**src/rtl/settle_timer.sv**
```systemverilog
// ============================================================================
// Module   : settle_timer
// Brief    : 8-bit load / count-down counter with a zero flag.
// Revision : 1.0 - initial release
// ============================================================================
`default_nettype none

module settle_timer (
    input  logic       clk,
    input  logic       rst_n,
    input  logic       load,
    input  logic [7:0] load_val,
    input  logic       dec,
    output logic       zero
);

    logic [7:0] count;

    always_ff @(posedge clk) begin
        if (!rst_n) begin
            count <= 8'd0;
        end else if (load) begin
            count <= load_val;
        end else if (dec && (count != 8'd0)) begin
            count <= count - 8'd1;
        end
    end

    assign zero = (count == 8'd0);

endmodule

`default_nettype wire

```
**config.mk**
```make
export PLATFORM = ihp-sg13g2
export DESIGN_NAME = settle_timer
export DESIGN_NICKNAME = d
export VERILOG_FILES = /design/src/rtl/settle_timer.sv
export SDC_FILE = /design/constraint.sdc
export NUM_CORES = 1
export LEC_CHECK = 0
export BUFFER_PORTS_ARGS = -buffer_cell sg13g2_buf_2
export CAP_MARGIN = 25
export CELL_PAD_IN_SITES_DETAIL_PLACEMENT = 1
export CELL_PAD_IN_SITES_GLOBAL_PLACEMENT = 1
export CORE_AREA = 17 17 80 83
export DETAILED_ROUTE_END_ITERATION = 12
export DIE_AREA = 0 0 97 100
export PLACE_DENSITY = 0.6
export SYNTH_ARGS = -nofsm -noshare
export SYNTH_HDL_FRONTEND = slang
export SYNTH_SLANG_ARGS = --single-unit
```
**constraint.sdc**
```tcl
create_clock -name clk -period 1 [get_ports clk]
set_clock_uncertainty 0.05 [all_clocks]
set_input_delay 0.1 -clock clk [delete_from_list [all_inputs] [get_ports clk]]
set_output_delay 0.1 -clock clk [all_outputs]
set_load 0.005 [all_outputs]
```
**ihp-sg13g2_excerpts/config.mk**
```make
# Excerpt of ihp-sg13g2/config.mk
# A value set with ?= is a default, which the design's own settings replace.
export DONT_USE_CELLS += \
sg13g2_lgcp_1 \
sg13g2_sighold \
sg13g2_slgcp_1 \
sg13g2_dfrbp_2
export IO_PLACER_V ?= Metal2
export IO_PLACER_H ?= Metal3
export CORE_MARGIN ?= 17.5
export PLACE_DENSITY ?= 0.65
export MIN_ROUTING_LAYER    ?= Metal2
export MAX_ROUTING_LAYER    ?= Metal5
```
**ihp-sg13g2_excerpts/tech.lef**
```lef
# Excerpt of ihp-sg13g2/lef/sg13g2_tech.lef
LAYER Metal1
  TYPE ROUTING ;
  DIRECTION HORIZONTAL ;
  PITCH 0.42 ;
  WIDTH 0.16 ;
END Metal1
LAYER Metal2
  TYPE ROUTING ;
  DIRECTION VERTICAL ;
  PITCH 0.48 ;
  WIDTH 0.20 ;
END Metal2
LAYER Metal3
  TYPE ROUTING ;
  DIRECTION HORIZONTAL ;
  PITCH 0.42 ;
  WIDTH 0.20 ;
END Metal3
LAYER Metal4
  TYPE ROUTING ;
  DIRECTION VERTICAL ;
  PITCH 0.48 ;
  WIDTH 0.20 ;
END Metal4
LAYER Metal5
  TYPE ROUTING ;
  DIRECTION HORIZONTAL ;
  PITCH 0.42 ;
  WIDTH 0.20 ;
END Metal5
# Excerpt of ihp-sg13g2/lef/sg13g2_stdcell.lef
SITE CoreSite
  CLASS CORE ;
  SIZE 0.48 BY 3.78 ;
END CoreSite
```
**ihp-sg13g2_excerpts/setRC.tcl**
```tcl
# Excerpt of ihp-sg13g2/setRC.tcl
# Resistance in kohm and capacitance in pF, per um of wire. Final timing uses extracted values instead.
set_layer_rc -layer Metal2 -resistance 2.53519E-03 -capacitance 1.69121E-04
set_layer_rc -layer Metal3 -resistance 1.54329E-03 -capacitance 1.82832E-04
set_layer_rc -layer Metal4 -resistance 6.31424E-04 -capacitance 1.66454E-04
set_layer_rc -layer Metal5 -resistance 6.84051E-04 -capacitance 8.57431E-05
set_wire_rc -signal -resistance 2.07259E-03 -capacitance 1.73072E-04
set_wire_rc -clock -resistance 2.48603E-03 -capacitance 1.44812E-04
```
**ihp-sg13g2_excerpts/cells.lib**
```liberty
/* Excerpt of the cell library that the flow read, with its values unchanged. It holds, for a
   selection of cell families, the type with the most instances after synthesis of run 1. It also
   covers part of the worst setup path after synthesis of run 1. Delay tables are given for some
   arcs of that path. Other cells, attributes and tables are omitted. */
/* ihp-sg13g2/lib/sg13g2_stdcell_typ_1p20V_25C.lib */
library (sg13g2_stdcell_typ_1p20V_25C) {
  delay_model : table_lookup;
  capacitive_load_unit (1,pf);
  leakage_power_unit : "1pW";
  time_unit : "1ns";
  voltage_unit : "1V";
  nom_temperature : 25;
  nom_voltage : 1.2;
  operating_conditions (sg13g2_stdcell_typ_1p20V_25C) {
    process : 1;
    temperature : 25;
    voltage : 1.2;
  }
  lu_table_template (TIMING_DELAY_7x7ds1) {
    variable_1 : input_net_transition;
    variable_2 : total_output_net_capacitance;
  }
  cell (sg13g2_a21oi_1) {
    area : 9.072;
    cell_leakage_power : 114.477;
    pin (Y) {
      direction : "output";
      function : "!((A1*A2)+B1)";
    }
    pin (A1) {
      direction : "input";
      capacitance : 0.00301392;
      rise_capacitance : 0.00298592;
      fall_capacitance : 0.00304192;
    }
    pin (A2) {
      direction : "input";
      capacitance : 0.00304949;
      rise_capacitance : 0.00309582;
      fall_capacitance : 0.00300316;
    }
    pin (B1) {
      direction : "input";
      capacitance : 0.00287829;
      rise_capacitance : 0.0029488;
      fall_capacitance : 0.00280779;
    }
  }
  cell (sg13g2_dfrbpq_1) {
    area : 48.9888;
    cell_leakage_power : 510.516;
    pin (Q) {
      direction : "output";
      function : "IQ";
    }
    pin (CLK) {
      direction : "input";
      capacitance : 0.00276968;
      rise_capacitance : 0.00296935;
      fall_capacitance : 0.00253673;
    }
    pin (D) {
      direction : "input";
      capacitance : 0.00141962;
      rise_capacitance : 0.00140953;
      fall_capacitance : 0.00142972;
    }
    pin (RESET_B) {
      direction : "input";
      capacitance : 0.00508666;
      rise_capacitance : 0.00509659;
      fall_capacitance : 0.00507838;
    }
    ff (IQ,IQN) {
      clear : "RESET_B'";
      clocked_on : "CLK";
      next_state : "D";
    }
  }
  cell (sg13g2_nand4_1) {
    area : 10.8864;
    cell_leakage_power : 91.5718;
    pin (Y) {
      direction : "output";
      function : "!(A*B*C*D)";
      timing () {
        related_pin : "C";
        timing_sense : negative_unate;
        timing_type : combinational;
        cell_fall (TIMING_DELAY_7x7ds1) {
          index_1 ("0.0186, 0.0966, 0.174, 0.3294, 0.6408, 1.263, 2.5074");
          index_2 ("0.001, 0.0234, 0.039, 0.0648, 0.108, 0.18, 0.3");
          values ( \
            "0.0791897, 0.257114, 0.379621, 0.581898, 0.920276, 1.48483, 2.42468", \
            "0.10484, 0.287102, 0.410026, 0.612881, 0.951772, 1.51633, 2.45636", \
            "0.122763, 0.31317, 0.436788, 0.639716, 0.978718, 1.5433, 2.48382", \
            "0.149237, 0.359991, 0.487556, 0.692292, 1.03187, 1.59691, 2.53813", \
            "0.184844, 0.43981, 0.57861, 0.793643, 1.13878, 1.70466, 2.64554", \
            "0.231357, 0.56474, 0.728882, 0.968928, 1.3381, 1.91894, 2.86522", \
            "0.305536, 0.750595, 0.96008, 1.24848, 1.67121, 2.30329, 3.28792" \
          );
        }
      }
    }
    pin (A) {
      direction : "input";
      capacitance : 0.00287103;
      rise_capacitance : 0.00290247;
      fall_capacitance : 0.00283958;
    }
    pin (B) {
      direction : "input";
      capacitance : 0.00301034;
      rise_capacitance : 0.00310698;
      fall_capacitance : 0.00291369;
    }
    pin (C) {
      direction : "input";
      capacitance : 0.00302907;
      rise_capacitance : 0.00313842;
      fall_capacitance : 0.00291972;
    }
    pin (D) {
      direction : "input";
      capacitance : 0.00299934;
      rise_capacitance : 0.00312127;
      fall_capacitance : 0.00287742;
    }
  }
  cell (sg13g2_nor2_2) {
    area : 10.8864;
    pin (Y) {
      direction : "output";
      function : "!(A+B)";
      timing () {
        related_pin : "B";
        timing_sense : negative_unate;
        timing_type : combinational;
        cell_rise (TIMING_DELAY_7x7ds1) {
          index_1 ("0.0186, 0.0966, 0.174, 0.3294, 0.6408, 1.263, 2.5074");
          index_2 ("0.001, 0.0234, 0.039, 0.0648, 0.108, 0.18, 0.3");
          values ( \
            "0.0310609, 0.0993172, 0.144975, 0.219761, 0.344584, 0.552478, 0.899323", \
            "0.0515849, 0.133242, 0.179925, 0.255235, 0.380412, 0.588677, 0.935714", \
            "0.062146, 0.161613, 0.212425, 0.289809, 0.415365, 0.623506, 0.970105", \
            "0.0767924, 0.204997, 0.266687, 0.354271, 0.486423, 0.696637, 1.04305", \
            "0.0960221, 0.26652, 0.346924, 0.456857, 0.612191, 0.839146, 1.19266", \
            "0.121341, 0.34647, 0.454533, 0.599503, 0.797765, 1.07213, 1.46405", \
            "0.153764, 0.45101, 0.594452, 0.790402, 1.05603, 1.41106, 1.90204" \
          );
        }
      }
    }
    pin (A) {
      direction : "input";
      capacitance : 0.00580332;
      rise_capacitance : 0.0057576;
      fall_capacitance : 0.00584904;
    }
    pin (B) {
      direction : "input";
      capacitance : 0.00560432;
      rise_capacitance : 0.00575112;
      fall_capacitance : 0.00545751;
    }
  }
  cell (sg13g2_o21ai_1) {
    area : 9.072;
    cell_leakage_power : 126.64;
    pin (Y) {
      direction : "output";
      function : "!((A1+A2)*B1)";
      timing () {
        related_pin : "A2";
        timing_sense : negative_unate;
        timing_type : combinational;
        cell_rise (TIMING_DELAY_7x7ds1) {
          index_1 ("0.0186, 0.0966, 0.174, 0.3294, 0.6408, 1.263, 2.5074");
          index_2 ("0.001, 0.0234, 0.039, 0.0648, 0.108, 0.18, 0.3");
          values ( \
            "0.0584838, 0.216364, 0.323736, 0.501108, 0.797254, 1.29094, 2.11355", \
            "0.0878974, 0.251992, 0.359716, 0.537206, 0.834034, 1.32767, 2.1505", \
            "0.108542, 0.286795, 0.394957, 0.572486, 0.869307, 1.3633, 2.186", \
            "0.138326, 0.351492, 0.466028, 0.646014, 0.942668, 1.43697, 2.25916", \
            "0.182284, 0.454787, 0.590403, 0.787454, 1.09313, 1.58775, 2.4096", \
            "0.246029, 0.602823, 0.773941, 1.01491, 1.36082, 1.8818, 2.7062", \
            "0.341258, 0.812032, 1.03885, 1.34698, 1.78162, 2.39048, 3.28783" \
          );
        }
      }
    }
    pin (A1) {
      direction : "input";
      capacitance : 0.00337155;
      rise_capacitance : 0.00346418;
      fall_capacitance : 0.00327892;
    }
    pin (A2) {
      direction : "input";
      capacitance : 0.0033406;
      rise_capacitance : 0.00352754;
      fall_capacitance : 0.00315366;
    }
    pin (B1) {
      direction : "input";
      capacitance : 0.00320963;
      rise_capacitance : 0.00329962;
      fall_capacitance : 0.00311964;
    }
  }
}
```
; ---- Use of the excerpt's cells after synthesis of run 1
[synth_cell_usage]
columns = cell_type, count, area_um2
row1 = dfrbpq_1, 8, 391.9
row2 = a21oi_1, 8, 72.6
row3 = o21ai_1, 7, 63.5
row4 = nand4_1, 6, 65.3
row5 = nor2_2, 3, 32.7
row6 = types not in the excerpt (16), 27, 253.9
row7 = all cells, 59, 879.9

; ---- Slew, load and delay along the worst setup path after synthesis of run 1
; No wires, ideal clock.
[synth_path_start]
kind = register to register
launch_clk_at_ns = 0.0000
[synth_path_arcs]
columns = cell_type, arc, edge_in_out, input_transition_ns, fanout, load_cap_pF, arc_delay_ns
row1 = dfrbpq_1, CLK to Q, rise to fall, 0.0000, 4, 0.0136, 0.1760
row2 = nor2_2, B to Y, fall to rise, 0.0505, 6, 0.0174, 0.0933
row3 = nand4_1, C to Y, rise to fall, 0.0924, 6, 0.0178, 0.2397
row4 = o21ai_1, A2 to Y, fall to rise, 0.2269, 1, 0.0030, 0.1355
row5 = a21oi_1, A1 to Y, rise to fall, 0.0988, 1, 0.0014, 0.0712
[synth_capture]
arrival_time_ns = 0.7158
t_required_ns = 0.8236
path_slack_ns = 0.1078

==> results of run 1 <==
[what timing repair did]
action | in CTS | in global routing
setup buffers | 2 | 8
hold endpoints to repair | 0 | 0
pin swaps | 1 | 6
endpoints found under the setup margin | 1 | 9
gates resized for setup | 1 | 6
[per-stage QoR]
stage	cells	worst slack [ns]	hold slack, ns	total power [mW]	util
final	96	0.0268	0.0757	0.764	0.322
after global routing	96	-0.0519	0.0744	0.808	0.322
after CTS	88	0.0128	0.0758	0.738	0.299
after detailed placement	83	0.109	0.249	0.596	0.287
after global placement	83	0.103	0.247	0.594	0.287
after floorplan	66	0.108	0.167	0.546	-
[cell usage after synthesis, drive strengths merged, types with 2 or more instances]
master  number
a21oi        8
nor2         4
nand3        5
nand4        6
nor2b        4
dfrbpq       8
nand2b       2
inv          3
o21ai        7
a22oi        2
and2         2
[worst max-delay path, stage by stage, from the launching register on]
cell	delay, ns
dfrbpq_2	0.20
nor2_2	0.09
nand4_1	0.13
buf_2	0.13
nor2_2	0.05
buf_2	0.08
[routing by layer]
metal   GRT usage  up-vias
Metal1          -      289
Metal2     0.0986      239
Metal3     0.0494        9
Metal4    0.00373        0
Metal5          0        -
[layout by cell type, fill, tap and decap left out, drive strengths merged, types with 2 or more instances in the layout]
cell | netlist | layout
inv | 3 | 3
tiehi | 1 | 8
nand4 | 6 | 6
buf | 1 | 31
nor2 | 4 | 4
a22oi | 2 | 2
and2 | 2 | 2
o21ai | 7 | 7
nand2b | 2 | 2
a21oi | 8 | 8
nor2b | 4 | 4
dfrbpq | 8 | 8
nand3 | 5 | 5
[worst min path at each step]
stage	start	end	slack (ns)
after floorplan	load_val[6]	count[6]$_SDFFE_PN0P_	0.17
after global placement	load_val[2]	count[2]$_SDFFE_PN0P_	0.25
after detailed placement	load_val[6]	count[6]$_SDFFE_PN0P_	0.25
after CTS	load_val[6]	count[6]$_SDFFE_PN0P_	0.08
after global routing	load_val[0]	count[0]$_SDFFE_PN0P_	0.07
final	load_val[6]	count[6]$_SDFFE_PN0P_	0.08
[final cells by class]
class                           instances  area, µm²
Tie cell                                8       58.1
Timing Repair Buffer                   28        250
Inverter                                3       16.3
Multi-Input combinational cell         46        466
Sequential cell                         8        397
Clock buffer                            3       27.2
Fill cell                             295       2560
[power groups by stage]
| stage | Combinational [mW] | Clock (mW) | Sequential, mW |
|---|---|---|---|
| 2_1_floorplan | 0.0704 | 0 | 0.475 |
| 3_3_place_gp | 0.116 | 0 | 0.478 |
| 3_5_place_dp | 0.117 | 0 | 0.479 |
| 4_1_cts | 0.125 | 0.141 | 0.473 |
| 5_1_grt | 0.172 | 0.159 | 0.476 |
| 6_report | 0.153 | 0.135 | 0.475 |
[cells by family (layout without fill, tap and decap cells)]
group,count (synthesis),after routing
flops,8,8
buf+inv,4,34
other cells,1,8
simple gates,27,27
mux,1,1
compound gates,18,18
==> flow_summary_export.csv, run 1 <==
group,metric,value,unit
run_status,status,"finished, final reports clean",
floorplanning,die_h,100,µm
critical_path,r2r-start,"count[6]$_SDFFE_PN0P_",
detailed_routing,wirelength_metal2,1260,µm
global_route,grt_pass1_wl,3480,µm
cts,htree_levels,1,
cts,cts_tree,"built",
sta,worstMarginPinSlew,0.115,ns
logic_synthesis,syn_area,880,µm²
sta,period_needed,0.973,ns
detailed_routing,ant_nets,0,
critical_path,critPathMaxFanout,2,
detailed_routing,routedWlPerCell,23.8,µm
critical_path,start_kind,"flop",
cells_and_area,drive_gt1_frac,0.281,
detailed_routing,top_layer_used,"Metal4",
detailed_routing,num_vias,537,
floorplanning,row_count,16,
logic_synthesis,synth_mux_area_frac,0.0206,
cts,cts.sinks,8,
cells_and_area,largest_register,"count",
place,io_buffers,12,
global_route,grt_max_degree,9,
cells_and_area,syn2layout_area_growth,38.1,%
sta,setup_viol,0,
sta,hold_viol_final,0,
hold_path,whs_path_depth,3,
logic_synthesis,synth.top_cell.area_share,0.445,
cts,cts-hold-fix-buffers,0,
power_and_ir_drop,p_sw,0.166,mW
logic_synthesis,avgSynthCellArea,14.9,µm²
critical_path,worstSetupStartpoint,"count[6]$_SDFFE_PN0P_",
cells_and_area,antenna_cells,0,
critical_path,reg2regPathDepth,7,
power_and_ir_drop,combPwrFrac,0.201,
logic_synthesis,yosys.area_share.simple,0.305,
critical_path,cp-end-kind,"output pin",
global_route,track_usage,0.0359,
global_route,grt_pass1_vias,561,
cts,path_clk_slew,0.05,ns
cells_and_area,nets,110,
logic_synthesis,ys_types,21,
logic_synthesis,synth_area_leaders,"dfrbpq_1 45%, a21oi_1 8.2%, nand4_1 7.4%",
sta,setup-tns-final,0,ns
cts,cts_made_buffers,3,
detailed_routing,dr.first_iter.drc_count,49,
logic_synthesis,yosysSeqAreaShare,0.445,
sta,maxSlewViolCount,0,
power_and_ir_drop,powerDensity,628,nW/µm²
logic_synthesis,ys_seq_elements,8,
logic_synthesis,ys_warn_count,1,
critical_path,r2r_end,"count[1]$_SDFFE_PN0P_",
logic_synthesis,yosys.area.top_type,"dfrbpq_1",
detailed_routing,drc,0,
sta,post-route-period-util,0.973,
power_and_ir_drop,clkPwrFrac,0.177,
logic_synthesis,synth-compound-area-share,0.194,
hold_path,worstHoldPathType,"primary input to flop",
detailed_routing,detail_route.wirelength,2280,µm
cells_and_area,reg_top3,"count: 8 flops",
sta,fanout_violations,0,
cts,clock_latency,0.16,ns
cells_and_area,largest_reg_flops,8,
power_and_ir_drop,p_seq_frac,0.622,
place,dpl_cell_area,1080,µm²
floorplanning,coreArea,3770,µm²
place,gp_congestion,0.496,
floorplanning,die_area,9700,µm²
floorplanning,initial_utilization,0.233,
run,maxCapViolCount,0,
floorplanning,die_w,97,µm
power_and_ir_drop,swShare,0.218,
logic_synthesis,synth-xor-area-share,0,
sta,slew_headroom,0.954,
cells_and_area,stdcell_area,1220,µm²
sta,rsz0062_at_grt,"yes",
global_route,antenna_found_initial,0,
critical_path,worstPathArrival,0.82,ns
floorplanning,num_io_pins,13,
logic_synthesis,synthCells,59,
power_and_ir_drop,ir_worst_vdd,2010,µV
logic_synthesis,yosys_most_used_dff,"dfrbpq_1",
power_and_ir_drop,p_int,0.597,mW
detailed_routing,routed-wl-metal4,99,µm
critical_path,path_class,"flop to output pin",
place,hpwl,1560,µm
cts,cts-root-buf,"buf_2",
floorplanning,nWellTaps,0,
critical_path,crit_required,0.85,ns
cts,cts.path.max_buffers,2,
critical_path,endpoint,"zero",
logic_synthesis,synth_comb_area_leader,"simple AND/OR/NAND/NOR gates",
critical_path,rrSetupSlack,0.04,ns
sta,max_freq,1030,MHz
detailed_routing,wl_metal3,920,µm
power_and_ir_drop,power.leakage,154,nW
detailed_routing,firstDrtPassIters,4,
detailed_routing,viasPerCell,5.59,
global_route,grt_overflow,0,
Note: power is estimated with default switching activity, not from simulation.
==> run 2: changes to the inputs <==
- ABC_CLOCK_PERIOD_IN_PS: default -> 1000
- CTS_BUF_LIST: default -> sg13g2_buf_4 sg13g2_buf_8 sg13g2_buf_16
==> run 2 against run 1 <==
Effect of this change: sequential power is essentially flat; via count grew 1.9%; die area is the same; wire length grew 0.22%; cell count shrank 1.0%; global-route usage shrank 0.078 points; core utilization grew 0.14 points; clock power grew 41%; worst setup slack gained 0.0080 ns; design area grew 0.45%; total power grew 7.4%; hold slack lost 0.0058 ns; critical path type unchanged; largest power group unchanged.
==> flow_summary_export.csv, run 2 (synthesis gave the netlist of run 1 again) <==
group,metric,value,unit
cells_and_area,largest_register,"count",
cts,cts.sinks,8,
detailed_routing,drc,0,
critical_path,critPathMaxFanout,2,
critical_path,rrSetupSlack,0.04,ns
floorplanning,die_w,97,µm
sta,post-route-period-util,0.965,
cells_and_area,fill_cells,297,
floorplanning,die_area,9700,µm²
detailed_routing,detail_route.wirelength,2290,µm
run,maxCapViolCount,0,
place,gp_congestion,0.496,
place,io_buffers,12,
cells_and_area,final_common_cell,"buf_2",
global_route,track_usage,0.0351,
critical_path,path_class,"flop to output pin",
critical_path,r2r_end,"count[4]$_SDFFE_PN0P_",
cts,clock_latency,0.17,ns
critical_path,worst_path_max_delay_cell,"dfrbpq_2",
place,pre_cts_slack,0.109,ns
detailed_routing,ant_nets,0,
critical_path,crit_buf_inv,2,
sta,period_needed,0.965,ns
critical_path,crit_required,0.85,ns
power_and_ir_drop,power.leakage,154,nW
cells_and_area,stdcell_area,1220,µm²
cts,cts-root-buf,"buf_4",
critical_path,endpoint,"zero",
power_and_ir_drop,ir_worst_vdd,2760,µV
sta,rsz0062_at_grt,"yes",
cts,cts_made_buffers,3,
critical_path,worstSetupStartpoint,"count[6]$_SDFFE_PN0P_",
detailed_routing,dr.first_iter.drc_count,23,
global_route,grt_pass1_wl,3430,µm
critical_path,worstPathArrival,0.82,ns
sta,layout_setup_ws,0.0348,ns
detailed_routing,viasPerCell,5.76,
critical_path,critPathTopFamily,"simple AND/OR/NAND/NOR gates",
floorplanning,die_h,100,µm
cells_and_area,nets,109,
critical_path,r2r-start,"count[6]$_SDFFE_PN0P_",
critical_path,reg2regPathDepth,6,
cells_and_area,drive_gt1_frac,0.284,
place,dpl_cell_area,1080,µm²
sta,maxSlewViolCount,0,
cts,htree_levels,1,
critical_path,cp_slowest_stage_delay,0.19,ns
run_status,status,"finished, final reports clean",
sta,max_freq,1040,MHz
detailed_routing,num_vias,547,
cts,cts_tree,"built",
critical_path,crit_chain,"nor2_2, nand4_1, buf_2, nor2_2, buf_2",
floorplanning,row_count,16,
power_and_ir_drop,total_power,0.820,mW
hold_path,worstHoldPathType,"primary input to flop",
detailed_routing,firstDrtPassIters,4,
hold_path,hp-start,"load_val[6]",
sta,slew_headroom,0.956,
power_and_ir_drop,powerDensity,671,nW/µm²
critical_path,start_kind,"flop",
sta,worstMarginPinSlew,0.110,ns
global_route,grt_max_degree,9,
cts,path_clk_slew,0.04,ns
cells_and_area,syn2layout_area_growth,38.8,%
sta,hold_viol_final,0,
place,hpwl,1560,µm
global_route,grt_pass1_vias,547,
floorplanning,nWellTaps,0,
cells_and_area,reg_top3,"count: 8 flops",
floorplanning,num_io_pins,13,
floorplanning,coreArea,3770,µm²
cells_and_area,fin_util,0.324,
cells_and_area,layout_common_cells,"13 x buf_2, 12 x buf_1, 8 x a21oi_1, 8 x tiehi, 7 x o21ai_1",
sta,fanout_violations,0,
floorplanning,initial_utilization,0.233,
detailed_routing,routedWlPerCell,24.1,µm
cells_and_area,antenna_cells,0,
sta,setup_viol,0,
cts,cts-hold-fix-buffers,0,
cells_and_area,largest_reg_flops,8,
critical_path,path_depth,5,
global_route,antenna_found_initial,0,
critical_path,cp-end-kind,"output pin",
sta,whs,0.0698,ns
global_route,grt_overflow,0,
cts,cts.path.max_buffers,2,
-- run 2: where the power goes --
group,internal [mW],switching [mW]
Sequential,0.464,0.0139
Clock,0.110,0.0805
Combinational,0.0740,0.0770
Total,0.648,0.171
-- run 2: per-stage QoR --
stage	cells	TNS, ns
after floorplan	66	0
after global placement	83	0
after detailed placement	83	0
after CTS	87	0
after global routing	95	-0.0140
final	95	0
-- run 2: worst reg2reg max path: cells and delay by family, from the launching register on --
kind / cells / stage delay, ns
DFF: 1 / 0.19
and+or+nand+nor: 2 / 0.22
AOI/OAI and AO/OA: 2 / 0.18
buffers and inverters: 2 / 0.20
-- run 2: layout make-up --
class,count,area (µm²),area share
Sequential cell,8,399,0.327
Timing Repair Buffer,27,243,0.199
Multi-Input combinational cell,46,461,0.377
Inverter,3,16.3,0.0134
Clock buffer,3,43.5,0.0357
Tie cell,8,58.1,0.0475
-- run 2: worst min path at each step --
stage	end	cells past startpoint
detailed placement	count[6]$_SDFFE_PN0P_	3
global route	count[0]$_SDFFE_PN0P_	3
CTS	count[6]$_SDFFE_PN0P_	3
global placement	count[2]$_SDFFE_PN0P_	3
floorplan	count[6]$_SDFFE_PN0P_	2
finish	count[6]$_SDFFE_PN0P_	3
-- run 2: repair_timing --
item,in CTS,in global routing
setup buffers,1,9
pin swaps,0,6
gates cloned,0,0
endpoints found under the setup margin,1,4
resized for setup,1,6
-- run 2: routing by layer --
layer,part of all wire,GRT usage,routed length (µm)
Metal2,0.57,0.0986,1310
Metal4,0.024,0,54
Metal3,0.40,0.0494,920
Metal5,0,0,0
==> run 3: changes to the inputs <==
- CAP_MARGIN: 25 -> 0
- CORE_AREA: 17 17 80 83 -> 22 22 85 88
- DIE_AREA: 0 0 97 100 -> 0 0 107 110
==> run 3 against run 2 <==
Effect of this change: wire length is 6.7% lower; worst setup slack improved by 0.0057 ns; sequential share of layout area grew 1.1 points; core utilization down 3.3 points; largest cell class unchanged; largest power group unchanged; highest routed layer unchanged.
==> flow_summary_export.csv, run 3 (synthesis gave the netlist of run 1 again) <==
group,metric,value,unit
detailed_routing,firstDrtPassIters,4,
sta,layout_setup_ws,0.0405,ns
cells_and_area,final_common_cell,"buf_2",
cts,cts-root-buf,"buf_4",
cells_and_area,stdcell_area,1180,µm²
sta,hold_viol_final,0,
global_route,grt_pass1_vias,528,
cts,cts.sinks,8,
cells_and_area,reg_top3,"count: 8 flops",
place,dpl_cell_area,1080,µm²
cts,cts_tree,"built",
detailed_routing,routed-wl-metal4,51,µm
run,maxCapViolCount,0,
sta,maxSlewViolCount,0,
global_route,grt_overflow,0,
floorplanning,nWellTaps,0,
sta,post-route-period-util,0.960,
sta,slew_headroom,0.932,
place,hpwl,1640,µm
hold_path,worstHoldPathType,"primary input to flop",
detailed_routing,wirelength_metal2,1180,µm
power_and_ir_drop,ir_worst_vdd,4020,µV
critical_path,crit_required,0.85,ns
cells_and_area,fin_util,0.291,
sta,worstMarginPinSlew,0.170,ns
floorplanning,die_area,11800,µm²
floorplanning,die_w,107,µm
power_and_ir_drop,power.leakage,174,nW
critical_path,cp-end-kind,"output pin",
detailed_routing,dr.first_iter.drc_count,21,
sta,whs,0.0677,ns
detailed_routing,ant_nets,0,
cells_and_area,antenna_cells,0,
floorplanning,num_io_pins,13,
cts,cts.path.max_buffers,2,
global_route,track_usage,0.0262,
global_route,grt_max_degree,9,
power_and_ir_drop,powerDensity,681,nW/µm²
floorplanning,initial_utilization,0.218,
detailed_routing,viasPerCell,5.78,
floorplanning,row_count,17,
floorplanning,die_h,110,µm
run_status,status,"finished, final reports clean",
critical_path,path_class,"flop to output pin",
critical_path,start_kind,"flop",
detailed_routing,drc,0,
cts,htree_levels,1,
place,pre_cts_slack,0.103,ns
sta,period_needed,0.960,ns
sta,max_freq,1040,MHz
cells_and_area,syn2layout_area_growth,33.6,%
global_route,antenna_found_initial,0,
sta,rsz0062_at_grt,"yes",
global_route,grt_pass1_wl,3310,µm
detailed_routing,num_vias,520,
cells_and_area,nets,104,
critical_path,critPathMaxFanout,4,
place,io_buffers,12,
cells_and_area,drive_gt1_frac,0.278,
cts,cts_made_buffers,3,
place,gp_congestion,0.463,
critical_path,worstPathArrival,0.81,ns
cells_and_area,largest_reg_flops,8,
detailed_routing,routedWlPerCell,23.7,µm
detailed_routing,detail_route.wirelength,2130,µm
cts,clock_latency,0.16,ns
detailed_routing,wl_metal3,900,µm
cts,cts-hold-fix-buffers,0,
sta,fanout_violations,0,
sta,setup_viol,0,
floorplanning,coreArea,4040,µm²
cts,path_clk_slew,0.04,ns
cells_and_area,largest_register,"count",
sta,setup-tns-final,0,ns
cells_and_area,layout_common_cells,"13 x buf_2, 8 x a21oi_1, 8 x tiehi, 8 x buf_1, 7 x o21ai_1",
-- run 3: power breakdown --
group | switching [mW] | internal [mW]
registers | 0.0142 | 0.463
clock network | 0.0771 | 0.110
logic | 0.0696 | 0.0667
-- run 3: area by class of cell --
type	instances	area, µm²
Fill cell	311	2860
Inverter	3	16.3
Tie cell	8	58.1
Clock buffer	3	43.5
Multi-Input combinational cell	46	461
Sequential cell	8	397
Timing Repair Buffer	22	200
-- run 3: worst max-delay path, stage by stage, from the launching register on --
cell and delay, ns:
dfrbpq_2 0.20, nor2_2 0.08, nand4_1 0.12, buf_2 0.12, nor2_2 0.05, buf_2 0.08
-- run 3: final timing paths --
path / start / endpoint / slack (ns) / depth (start not counted)
worst max register to register: count[1]$_SDFFE_PN0P_ / count[2]$_SDFFE_PN0P_ / 0.06 / 6
worst min register to register: count[6]$_SDFFE_PN0P_ / count[6]$_SDFFE_PN0P_ / 0.30 / 2
worst max-delay path: count[1]$_SDFFE_PN0P_ / zero / 0.04 / 5
worst min-delay path: load_val[6] / count[6]$_SDFFE_PN0P_ / 0.07 / 3
-- run 3: repair_timing --
action                                  4_1_cts  5_1_grt
pin swaps                                     0        4
gates cloned                                  0        0
gates resized for setup                       1        5
setup buffers                                 1        2
endpoints found under the setup margin        1        5
-- run 3: through the flow --
step           total power, mW  std cells
2_1_floorplan            0.546         66
3_3_place_gp             0.593         84
3_5_place_dp             0.595         84
4_1_cts                  0.789         88
5_1_grt                  0.839         90
6_report                 0.801         90
-- run 3: per-layer routing --
metal   vias to the layer above  part of all wire  global-route usage
Metal1                      279                 -                   -
Metal2                      231              0.55              0.0682
Metal3                       10              0.42              0.0398
Metal4                        0             0.024                   0
Metal5                        -                 0                   0
